===== src/rtl/field_dispatch_pkg.sv =====
// Constants shared by the field dispatcher, merge FSM and decode engines.
package field_dispatch_pkg;

    localparam int IDX_W = 10;

    localparam logic [2:0] WT_VARINT    = 3'd0;
    localparam logic [2:0] WT_FIXED64   = 3'd1;
    localparam logic [2:0] WT_LEN_DELIM = 3'd2;
    localparam logic [2:0] WT_FIXED32   = 3'd5;

    localparam logic [9:0] LEN_FIXED64 = 10'd8;
    localparam logic [9:0] LEN_FIXED32 = 10'd4;

    function automatic logic wt_supported(input logic [2:0] wt);
        return (wt == WT_VARINT) || (wt == WT_FIXED64) ||
               (wt == WT_LEN_DELIM) || (wt == WT_FIXED32);
    endfunction

    function automatic logic [9:0] raw_len_of(
        input logic [2:0] wt,
        input logic [9:0] len
    );
        if (wt == WT_FIXED64) return LEN_FIXED64;
        if (wt == WT_FIXED32) return LEN_FIXED32;
        return len;
    endfunction

endpackage


===== src/rtl/field_dispatch_if.sv =====
// Descriptor, engine-start, retire and status bundle of the field dispatcher.
interface field_dispatch_if;
    import field_dispatch_pkg::*;

    logic             field_valid;
    logic [2:0]       field_wire_type;
    logic [9:0]       field_len;
    logic             field_last;
    logic             field_accepted;
    logic             varint_start;
    logic [IDX_W-1:0] varint_index_d;
    logic             varint_start_accepted;
    logic             raw_start;
    logic [IDX_W-1:0] raw_index_d;
    logic [9:0]       raw_len;
    logic             raw_start_accepted;
    logic             retire;
    logic             msg_done;
    logic [IDX_W-1:0] outstanding;

    modport master (
        output field_valid, field_wire_type, field_len, field_last,
        output varint_start_accepted, raw_start_accepted, retire,
        input  field_accepted, varint_start, varint_index_d,
        input  raw_start, raw_index_d, raw_len, msg_done, outstanding
    );

    modport slave (
        input  field_valid, field_wire_type, field_len, field_last,
        input  varint_start_accepted, raw_start_accepted, retire,
        output field_accepted, varint_start, varint_index_d,
        output raw_start, raw_index_d, raw_len, msg_done, outstanding
    );

endinterface


===== src/rtl/field_dispatch_credit.sv =====
// In-flight field counter: +1 per engine start, -1 per retire, floor at 0.
module field_dispatch_credit
    import field_dispatch_pkg::*;
#(
    parameter int MAX_OUTSTANDING = 8
) (
    input  logic             clk,
    input  logic             reset,
    input  logic             inc,
    input  logic             dec,
    output logic [IDX_W-1:0] count,
    output logic             full,
    output logic             empty
);

    logic [IDX_W-1:0] count_q, count_d;
    logic             dec_ok;

    // A retire with nothing in flight is spurious and must not cancel an inc.
    assign dec_ok = dec && (count_q != '0);

    always_comb begin
        count_d = count_q;
        unique case ({inc, dec_ok})
            2'b10:   count_d = count_q + IDX_W'(1);
            2'b01:   count_d = count_q - IDX_W'(1);
            default: count_d = count_q;
        endcase
    end

    always_ff @(posedge clk) begin
        if (reset) count_q <= '0;
        else       count_q <= count_d;
    end

    assign count = count_q;
    assign full  = count_q >= IDX_W'(MAX_OUTSTANDING);
    assign empty = count_q == '0;

endmodule


===== src/rtl/field_dispatch.sv =====
// Field sequencer: indexes descriptors and starts varint/raw engines.
// FIELD_DISPATCH_ERR_CNT_EN adds err_count/err_pulse for bad wire types.
module field_dispatch
    import field_dispatch_pkg::*;
#(
    parameter int MAX_OUTSTANDING = 8
) (
    input  logic clk,
    input  logic reset,
`ifdef FIELD_DISPATCH_ERR_CNT_EN
    output logic [15:0] err_count,
    output logic        err_pulse,
`endif
    field_dispatch_if.slave bus
);

    localparam logic [5:0] S_IDLE  = 6'b000001;
    localparam logic [5:0] S_VREQ  = 6'b000010;
    localparam logic [5:0] S_RREQ  = 6'b000100;
    localparam logic [5:0] S_STALL = 6'b001000;
    localparam logic [5:0] S_DRAIN = 6'b010000;
    localparam logic [5:0] S_DONE  = 6'b100000;

    logic [5:0]       state_q, state_d;
    logic [IDX_W-1:0] next_index_q, next_index_d;
    logic             last_q, last_d;
    logic             acc_q, acc_d;
    logic             done_q, done_d;
    logic             vstart_q, vstart_d;
    logic             rstart_q, rstart_d;
    logic [IDX_W-1:0] vidx_q, vidx_d;
    logic [IDX_W-1:0] ridx_q, ridx_d;
    logic [9:0]       rlen_q, rlen_d;
    logic             inc, full, empty;
    logic [2:0]       wt;

    assign wt = bus.field_wire_type;

    field_dispatch_credit #(
        .MAX_OUTSTANDING(MAX_OUTSTANDING)
    ) u_credit (
        .clk   (clk),
        .reset (reset),
        .inc   (inc),
        .dec   (bus.retire),
        .count (bus.outstanding),
        .full  (full),
        .empty (empty)
    );

    always_comb begin
        state_d      = state_q;
        next_index_d = next_index_q;
        last_d       = last_q;
        acc_d        = 1'b0;
        done_d       = 1'b0;
        vstart_d     = vstart_q;
        rstart_d     = rstart_q;
        vidx_d       = vidx_q;
        ridx_d       = ridx_q;
        rlen_d       = rlen_q;
        inc          = 1'b0;
        unique case (state_q)
            S_IDLE: begin
                // acc_q guard: the consumed descriptor is still visible for a cycle
                if (bus.field_valid && !acc_q) begin
                    if (!wt_supported(wt)) begin
                        acc_d = 1'b1;
                    end else if (full) begin
                        state_d = S_STALL;
                    end else begin
                        acc_d  = 1'b1;
                        last_d = bus.field_last;
                        if (wt == WT_VARINT) begin
                            state_d  = S_VREQ;
                            vstart_d = 1'b1;
                            vidx_d   = next_index_q;
                        end else begin
                            state_d  = S_RREQ;
                            rstart_d = 1'b1;
                            ridx_d   = next_index_q;
                            rlen_d   = raw_len_of(wt, bus.field_len);
                        end
                    end
                end
            end
            S_VREQ: begin
                if (bus.varint_start_accepted) begin
                    vstart_d     = 1'b0;
                    vidx_d       = '0;
                    inc          = 1'b1;
                    next_index_d = next_index_q + IDX_W'(1);
                    state_d      = last_q ? S_DRAIN : S_IDLE;
                end
            end
            S_RREQ: begin
                if (bus.raw_start_accepted) begin
                    rstart_d     = 1'b0;
                    ridx_d       = '0;
                    rlen_d       = '0;
                    inc          = 1'b1;
                    next_index_d = next_index_q + IDX_W'(1);
                    state_d      = last_q ? S_DRAIN : S_IDLE;
                end
            end
            S_STALL: begin
                if (!full) state_d = S_IDLE;
            end
            S_DRAIN: begin
                if (empty) state_d = S_DONE;
            end
            S_DONE: begin
                done_d       = 1'b1;
                next_index_d = '0;
                state_d      = S_IDLE;
            end
            default: begin
                state_d  = S_IDLE;
                vstart_d = 1'b0;
                rstart_d = 1'b0;
            end
        endcase
    end

    always_ff @(posedge clk) begin
        if (reset) begin
            state_q      <= S_IDLE;
            next_index_q <= '0;
            last_q       <= 1'b0;
            acc_q        <= 1'b0;
            done_q       <= 1'b0;
            vstart_q     <= 1'b0;
            rstart_q     <= 1'b0;
            vidx_q       <= '0;
            ridx_q       <= '0;
            rlen_q       <= '0;
        end else begin
            state_q      <= state_d;
            next_index_q <= next_index_d;
            last_q       <= last_d;
            acc_q        <= acc_d;
            done_q       <= done_d;
            vstart_q     <= vstart_d;
            rstart_q     <= rstart_d;
            vidx_q       <= vidx_d;
            ridx_q       <= ridx_d;
            rlen_q       <= rlen_d;
        end
    end

    assign bus.field_accepted = acc_q;
    assign bus.msg_done       = done_q;
    assign bus.varint_start   = vstart_q;
    assign bus.varint_index_d = vidx_q;
    assign bus.raw_start      = rstart_q;
    assign bus.raw_index_d    = ridx_q;
    assign bus.raw_len        = rlen_q;

`ifdef FIELD_DISPATCH_ERR_CNT_EN
    logic        bad;
    logic [15:0] err_cnt_q, err_cnt_d;
    logic        err_pulse_q;

    assign bad = (state_q == S_IDLE) && bus.field_valid &&
                 !acc_q && !wt_supported(wt);

    always_comb begin
        err_cnt_d = err_cnt_q;
        if (bad && (err_cnt_q != 16'hFFFF)) err_cnt_d = err_cnt_q + 16'd1;
    end

    always_ff @(posedge clk) begin
        if (reset) begin
            err_cnt_q   <= '0;
            err_pulse_q <= 1'b0;
        end else begin
            err_cnt_q   <= err_cnt_d;
            err_pulse_q <= bad;
        end
    end

    assign err_count = err_cnt_q;
    assign err_pulse = err_pulse_q;
`endif

endmodule


===== src/flat_wrapper.sv =====
// flat-port wrapper written by rule: the top's interface ports become plain ports
module field_dispatch_flat import field_dispatch_pkg::*;
#(
    parameter int MAX_OUTSTANDING = 8
)
  (clk, reset, bus_field_valid, bus_field_wire_type, bus_field_len, bus_field_last, bus_varint_start_accepted, bus_raw_start_accepted, bus_retire, bus_field_accepted, bus_varint_start, bus_varint_index_d, bus_raw_start, bus_raw_index_d, bus_raw_len, bus_msg_done, bus_outstanding);
  field_dispatch_if bus_i ();
  input  logic clk;
  input  logic reset;
  input wire logic [$bits(bus_i.field_valid)-1:0] bus_field_valid;
  input wire logic [$bits(bus_i.field_wire_type)-1:0] bus_field_wire_type;
  input wire logic [$bits(bus_i.field_len)-1:0] bus_field_len;
  input wire logic [$bits(bus_i.field_last)-1:0] bus_field_last;
  input wire logic [$bits(bus_i.varint_start_accepted)-1:0] bus_varint_start_accepted;
  input wire logic [$bits(bus_i.raw_start_accepted)-1:0] bus_raw_start_accepted;
  input wire logic [$bits(bus_i.retire)-1:0] bus_retire;
  output wire logic [$bits(bus_i.field_accepted)-1:0] bus_field_accepted;
  output wire logic [$bits(bus_i.varint_start)-1:0] bus_varint_start;
  output wire logic [$bits(bus_i.varint_index_d)-1:0] bus_varint_index_d;
  output wire logic [$bits(bus_i.raw_start)-1:0] bus_raw_start;
  output wire logic [$bits(bus_i.raw_index_d)-1:0] bus_raw_index_d;
  output wire logic [$bits(bus_i.raw_len)-1:0] bus_raw_len;
  output wire logic [$bits(bus_i.msg_done)-1:0] bus_msg_done;
  output wire logic [$bits(bus_i.outstanding)-1:0] bus_outstanding;
  assign bus_i.field_valid = bus_field_valid;
  assign bus_i.field_wire_type = bus_field_wire_type;
  assign bus_i.field_len = bus_field_len;
  assign bus_i.field_last = bus_field_last;
  assign bus_i.varint_start_accepted = bus_varint_start_accepted;
  assign bus_i.raw_start_accepted = bus_raw_start_accepted;
  assign bus_i.retire = bus_retire;
  assign bus_field_accepted = bus_i.field_accepted;
  assign bus_varint_start = bus_i.varint_start;
  assign bus_varint_index_d = bus_i.varint_index_d;
  assign bus_raw_start = bus_i.raw_start;
  assign bus_raw_index_d = bus_i.raw_index_d;
  assign bus_raw_len = bus_i.raw_len;
  assign bus_msg_done = bus_i.msg_done;
  assign bus_outstanding = bus_i.outstanding;
  field_dispatch #(.MAX_OUTSTANDING(MAX_OUTSTANDING)) u_core (.clk(clk), .reset(reset), .bus(bus_i));
endmodule

===== config.mk =====
export PLATFORM = asap7
export DESIGN_NAME = field_dispatch_flat
export DESIGN_NICKNAME = d
export VERILOG_FILES = /design/src/rtl/field_dispatch_pkg.sv /design/src/rtl/field_dispatch_if.sv /design/src/rtl/field_dispatch_credit.sv /design/src/rtl/field_dispatch.sv /design/src/flat_wrapper.sv
export SDC_FILE = /design/constraint.sdc
export NUM_CORES = 1
export LEC_CHECK = 0
export BUFFER_PORTS_ARGS = -buffer_cell BUFx2_ASAP7_75t_R
export CAP_MARGIN = 20
export CORE_ASPECT_RATIO = 2
export CORE_MARGIN = 1.5
export CORE_UTILIZATION = 45
export CORNER = TC
export DETAILED_ROUTE_END_ITERATION = 16
export GPL_ROUTABILITY_DRIVEN = 0
export PLACE_DENSITY = 0.69
export REMOVE_ABC_BUFFERS = 1
export SLEW_MARGIN = 10
export SYNTH_ARGS = -nofsm -noshare
export SYNTH_HDL_FRONTEND = slang
export SYNTH_SLANG_ARGS = --single-unit

===== constraint.sdc =====
# times in ps, capacitances in fF
create_clock -name clk -period 990 [get_ports clk]
set_input_delay 148.5 -clock clk [delete_from_list [all_inputs] [get_ports clk]]
set_output_delay 148.5 -clock clk [all_outputs]
set_load 1 [all_outputs]

Yosys cells after proc, flatten, opt, wreduce, memory -nomap -nowiden:

Index checks and enable logic that the tools add are counted.

* bits in writable memories: 0
* latch bits: 0
* bits in registers: 61
* memories: 0
* output and inout port bits: 44
* logic and storage cells: 129
* input bits: 20
* memory bits (read-only): 0

* bitwise operators: 5
* multipliers: 0
* equal/unequal tests: 20
* multiplexer cells: 66
* add/sub/neg operators: 3
* reduce and logical (&&, ||, !) cells: 23
* shifts and indexed selects: 0
* div/mod/pow operators: 0
* $lt $le $gt $ge: 1

Operators with widths (count)
* 10-bit 2-to-1 mux: 20
* 10-bit case mux with 2 select lines: 4
* 6-bit 2-to-1 mux: 7
* 10-bit case mux with 3 select lines: 1
* 6-bit case mux with 5 select lines: 1
* 6-bit AND reduction: 5
* 1-bit 2-to-1 mux: 28
* 10-bit by 1-bit adder with 10-bit output, second input constant: 2
* 10-bit by 4-bit >= comparator with 1-bit output, second input constant: 1
* 10-bit logical NOT: 1
* 2-bit inequality test, second input constant: 5
* 10-bit nonzero test: 1
* 10-bit by 1-bit subtractor with 10-bit output, second input constant: 1
* 2-bit by 1-bit inequality test with 1-bit output, second input constant: 4
* 4-bit OR reduction: 2
* 6-bit by 1-bit equality test with 1-bit output, second input constant: 1
* 6-bit by 2-bit equality test with 1-bit output, second input constant: 1
* 6-bit by 3-bit equality test with 1-bit output, second input constant: 1
* 6-bit by 4-bit equality test with 1-bit output, second input constant: 1
* 6-bit by 5-bit equality test with 1-bit output, second input constant: 1
* 6-bit equality test, second input constant: 1
* 1-bit case mux with 3 select lines: 2
* 2-bit nonzero test: 3
* 5-bit 2-to-1 mux: 1
* other kinds (16): 23

Depth between registers and ports, before layout:

* depth after elaboration: 20
* depth in mapped cells: 12
* gate-level depth less buffers: 10

Cells and area by module:

From an unflattened synthesis, not the netlist that was laid out.

* cells, all modules: 446
* area, all modules: 54.077 µm²

Modules (own cells, without submodules)
* field_dispatch: times used 1, sequential area each 14.872 µm², cells an instance 347, area an instance 41.553 µm²
* field_dispatch_credit: times used 1, sequential area each 2.916 µm², cells an instance 99, area an instance 12.524 µm²

Worst setup path after synthesis:

Ideal clock, no wire load.

* path kind: in2reg
* start point: input bus_raw_start_accepted
* end point: register u_core.u_credit.count_q[8], in the netlist u_core.u_credit.count[8]
* arrival: 422.6 ps
* slack: 550.2 ps
* stages: 10
* data required time: 972.8 ps
* setup time: 17.2 ps
* path buffers: 1
* path through: AND4x1 BUFx3 NOR3x2 FAx1 OR3x1 NOR3x1 OA211x2 AO21x1 XNOR2x2 AND2x2

* word-level cells in the longest chain between the ends: 4

Ends and longest elaborated chain
* start, declared: RTL line flat_wrapper.sv:15 `input wire logic [$bits(bus_i.raw_start_accepted)-1:0] bus_raw_start_accepted;`
* 1-bit 2-to-1 mux (*): RTL line field_dispatch.sv:97 `if (bus.raw_start_accepted) begin`
* 1-bit case mux with 2 select lines (*): RTL line field_dispatch.sv:63 `unique case (state_q)`
* 2-bit by 1-bit equality test with 1-bit output or 2-bit equality test (tied branches): RTL line field_dispatch_credit.sv:24 `unique case ({inc, dec_ok})`
* 10-bit case mux with 2 select lines or 2-bit nonzero test (tied branches)
* end signal, assigned: RTL line field_dispatch_credit.sv:33 `else count_q <= count_d;`
* end, declared: RTL line field_dispatch_credit.sv:16 `logic [IDX_W-1:0] count_q, count_d;`

Mark *: on every way between the ends. The rest lies on a longest branch, timed or not.
A chain may end at the register's enable or synchronous reset.

Worst setup path in the final report:

* start point: register u_core.state_q[0]
* end point: register u_core.u_credit.count_q[8], in the netlist u_core.u_credit.count[8]

* word-level cells in the longest chain between the ends: 4

Ends and longest elaborated chain
* start, declared: RTL line field_dispatch.sv:24 `logic [5:0] state_q, state_d;`
* start signal, assigned: RTL line field_dispatch.sv:138 `state_q <= state_d;`
* 6-bit by 3-bit equality test with 1-bit output or 6-bit by 2-bit equality test with 1-bit output (tied branches): RTL line field_dispatch.sv:63
* 1-bit case mux with 2 select lines (*): RTL line field_dispatch.sv:63
* 2-bit by 1-bit equality test with 1-bit output or 2-bit equality test (tied branches): RTL line field_dispatch_credit.sv:24
* 10-bit case mux with 2 select lines or 2-bit nonzero test (tied branches)

Marks and branches as above.

==> results.md <==
| Stage | Metric | Value |
| --- | --- | --- |
| finish | Area Overhead vs Synth | 15.1% |
| synthesis | Cell type contributing the most total cell area after synthesis | DFFHQNx1_ASAP7_75t_R |
| place | Placed wire-length estimate after detailed placement | 843 µm |
| flow run | Number of max-cap violations | 0 |
| min path | Hold path start | u_core.next_index_q[8]$_SDFFE_PP0P_ |
| critical path | Largest fanout of any net on the critical path | 8 |
| drt | Remaining number of nets flagged by the antenna check after routing | 0 |
| timing | Worst clock skew on the final layout | 3.68 ps |
| finish | Final nets | 472 |
| clocking | # hold bufs at CTS | 0 |
| floorplanning | Die Footprint | 186 µm² |
| grt | Global route overflow | 0 |
| finish | Multi-input logic area | 27.1 µm² |
| clocking | Number of setup buffers added after CTS | 0 |
| clocking | TritonCTS clock tree | done |
| timing | Total negative slack for setup checks | 0 ps |
| clocking | Num CTS Buffers | 9 |
| synthesis | Sequential-to-total area share from yosys stat | 36.0% |
| grt | Number of global-route vias before repair | 3541 |
| pwr | PD cells | 5860 mW/mm² |
| finish | Filler Cells Inserted | 597 |
| synthesis | Post-synth top area share | 36.0% |
| critical path | Critical Path AT | 510 ps |
| finish | Fraction of final layout cells with drive strength greater than 1 | 34.9% |
| timing | Max-Slew Margin vs Limit | 26.0% |
| timing | Crit share post-route | 46.5% |
| finish | Number of antenna repair diodes | 0 |
| clocking | Clk Latency, worst-skew pair | 62 ps |
| finish | Sequential standard cell area | 17.8 µm² |
| critical path | Kind of start point of the critical path | flip-flop |
| critical path | Cell with the most instances on the worst path | AND4x1_ASAP7_75t_R |
| floorplanning | Y dimension of the die | 17.8 µm |
| critical path | Critical Path Max Stage Delay | 83 ps |
| synthesis | Most numerous cell types in the synthesized netlist | 61 x DFFHQNx1_ASAP7_75t_R, 61 x INVx1_ASAP7_75t_R, 37 x OR3x1_ASAP7_75t_R, 24 x AND2x2_ASAP7_75t_R, 23 x NAND2x1_ASAP7_75t_R |
| clocking | Post-cts repair resize count | 0 |
| timing | Final Hold Fails | 0 |
| pwr | Total power consumption of the routed design | 333 µW |
| synthesis | Post-synthesis register bit count | 61 |
| floorplanning | Num ports | 64 |
| critical path | Slowest cell on the critical path | DFFHQNx1_ASAP7_75t_R |
| grt | Global-route wire length before repair | 1700 µm |
| synthesis | Synth warn | 1 |
| min path | Worst hold path class | flip-flop to flip-flop |
| status | Run status | finished clean |
| drt | Violation count after the first detailed-route iteration | 68 |
| clocking | Largest buffer count on any clock path | 2 |
| critical path | Required arrival time at the worst endpoint | 1040 ps |
| floorplanning | Die width | 10.4 µm |
| timing | Worst slew pin tran | 237 ps |
| critical path | Critical path, cell by cell | AND4x1 > AND4x1 > NOR3x2 > FAx1 > OR3x1 > NOR3x1 > OA211x2 > AO21x1 > XNOR2x2 > AND2x2 |
| synthesis | Number of standard cells after synthesis | 396 |
| timing | Count of final max-slew check failures | 0 |
| timing | Achievable frequency | 2170 MHz |
| place | Port Buffers | 63 |
| critical path | Total buffers and inverters traversed by the critical path | 0 |
| critical path | Startpoint of the worst-slack reg-to-reg timing path | u_core.state_q[0]$_SDFFE_PP1P_ |
| synthesis | Synth area leaders | DFFHQNx1_ASAP7_75t_R 36%, OR3x1_ASAP7_75t_R 6.5%, INVx1_ASAP7_75t_R 5.4% |
| synthesis | Proportion of register bits with asynchronous set or reset after synthesis | 0% |
| drt | Vias | 3615 |
| synthesis | Cell area after synthesis | 49.5 µm² |
| clocking | CTS sink cnt | 61 |
| critical path | Endpoint kind of the worst setup timing path | flip-flop |
| drt | First-pass iteration count of the detailed router | 3 |
| critical path | Worst setup path startpoint | u_core.state_q[0]$_SDFFE_PP1P_ |
| pwr | Peak supply drop | 1.45 mV |
| grt | Overall global routing resource usage | 7.11% |
| floorplanning | Row count | 54 |
| clocking | Clock Pin Slew Worst Setup and Hold Paths | 20 ps |
| grt | Pin count of the biggest net entering global routing | 32 |
| floorplanning | Initial core utilization | 45.8% |
| drt | Drt total wl | 1080 µm |
| clocking | # H-tree levels | 3 |
| clocking | Clock tree root buffer cell | BUFx4_ASAP7_75t_R |
| timing | Unrepaired setup endpoints after global routing | false |
| synthesis | Most frequently used flop master after synthesis | DFFHQNx1_ASAP7_75t_R |
| synthesis | Per-instance average area after synthesis | 0.125 µm² |
| critical path | Crit-path leading delay family | simple AND/OR/NAND/NOR gates |
| drt | Total DRC errors in the routed layout | 0 |
| critical path | Crit path kind | flip-flop to flip-flop |
| synthesis | Count of unique library cells instantiated by Yosys | 37 |
| floorplanning | Total core area | 108 µm² |
| timing | Min Tclk post-route | 461 ps |
| timing | Final setup vio count | 0 |
| drt | Average via count per standard cell | 6.41 |
| pwr | Standby leakage power | 50.5 nW |
| drt | Drt wl/cell | 1.91 µm |
==> cells in the final DEF (no fill, tap or decap) <==
| cell type | synthesis | final |
|---|---|---|
| OA22x2_ASAP7_75t_R | 1 | 1 |
| OR3x1_ASAP7_75t_R | 37 | 37 |
| NOR2x1_ASAP7_75t_R | 18 | 18 |
| AND3x4_ASAP7_75t_R | 1 | 1 |
| AND5x1_ASAP7_75t_R | 4 | 4 |
| BUFx10_ASAP7_75t_R | 0 | 1 |
| OA21x2_ASAP7_75t_R | 22 | 22 |
| FAx1_ASAP7_75t_R | 1 | 1 |
| OR5x1_ASAP7_75t_R | 6 | 6 |
| DFFHQNx1_ASAP7_75t_R | 61 | 61 |
| NAND3x1_ASAP7_75t_R | 3 | 3 |
| XNOR2x1_ASAP7_75t_R | 1 | 1 |
| AND2x2_ASAP7_75t_R | 24 | 24 |
| XOR2x2_ASAP7_75t_R | 5 | 5 |
| XNOR2x2_ASAP7_75t_R | 6 | 6 |
| NOR3x1_ASAP7_75t_R | 2 | 2 |
| AO32x1_ASAP7_75t_R | 2 | 2 |
| AOI21x1_ASAP7_75t_R | 16 | 16 |
| OAI21x1_ASAP7_75t_R | 13 | 13 |
| OA31x2_ASAP7_75t_R | 1 | 1 |
| AND4x1_ASAP7_75t_R | 9 | 9 |
| AND3x1_ASAP7_75t_R | 22 | 22 |
| AO21x1_ASAP7_75t_R | 8 | 8 |
| OR2x2_ASAP7_75t_R | 3 | 3 |
| BUFx4_ASAP7_75t_R | 0 | 9 |
| AO31x2_ASAP7_75t_R | 2 | 2 |
| INVx1_ASAP7_75t_R | 61 | 61 |
| NAND2x1_ASAP7_75t_R | 23 | 23 |
| AO221x1_ASAP7_75t_R | 2 | 2 |
| AND3x2_ASAP7_75t_R | 2 | 2 |
| AOI211x1_ASAP7_75t_R | 2 | 2 |
| BUFx2_ASAP7_75t_R | 9 | 67 |
| BUFx4f_ASAP7_75t_R | 0 | 2 |
| OR4x1_ASAP7_75t_R | 6 | 6 |
| AND5x2_ASAP7_75t_R | 1 | 1 |
| NOR3x2_ASAP7_75t_R | 1 | 1 |
| OA211x2_ASAP7_75t_R | 11 | 11 |
==> path summary, 6_finish.rpt <==
check | endpoint | slack (ps) | cells past startpoint
max | u_core.u_credit.count[8]$_SDFFE_PP0P_ | 529 | 10
min | u_core.next_index_q[8]$_SDFFE_PP0P_ | 60 | 1
max reg2reg | u_core.u_credit.count[8]$_SDFFE_PP0P_ | 529 | 10
min reg2reg | u_core.next_index_q[8]$_SDFFE_PP0P_ | 60 | 1
==> per-layer routing <==
metal	track usage [%]	wire [µm]
M3	17.2	617
M7	0	0
M2	11.2	331
M4	2.00	57
M6	0	0
M5	3.74	72
==> registers in the layout, summed over array words and instances (netlist names) <==
signal / flops
u_core.bus.raw_start: 1
u_core.bus.varint_start: 1
u_core.bus.msg_done: 1
u_core.bus.raw_len: 10
u_core.u_credit.count: 10
u_core.state_q: 6
u_core.bus.raw_index_d: 10
u_core.last_q: 1
u_core.next_index_q: 10
u_core.bus.field_accepted: 1
u_core.bus.varint_index_d: 10
==> logic make-up after synthesis <==
kind of cell    after synthesis  synth area share, %
compound gates               80                 18.8
xor+xnor                     12                 3.92
fa+ha+maj                     1                0.413
buf+inv                      80                 9.32
flops                        61                 36.0
simple gates                162                 31.5
==> report_power, final <==
part,total [mW],switching [mW],internal (mW)
clock,0.0537,0.0256,0.0281
sequential,0.112,0.0154,0.0962
combinational,0.168,0.0894,0.0786
==> through the flow <==
step                instance area, µm²  cells  hold WS [ps]  util (%)  setup slack [ps]
finish                            56.9    564          60.1      52.8               529
global route                      56.9    564          64.6      52.8               516
CTS                               56.9    564          60.9      52.8               534
floorplan                         47.5    377          56.3         -               527
detailed placement                55.3    548          60.7      51.2               490
global placement                  55.3    548          59.3      51.2               496
==> final cells by class <==
cell class | instances | area share, %
multi-input cells | 255 | 47.6
flip-flops and latches | 61 | 31.3
repair buffers | 63 | 8.07
well taps | 108 | 5.53
inverters | 61 | 4.69
clock buffers | 16 | 2.90
Power figures use the tool's default switching activity.
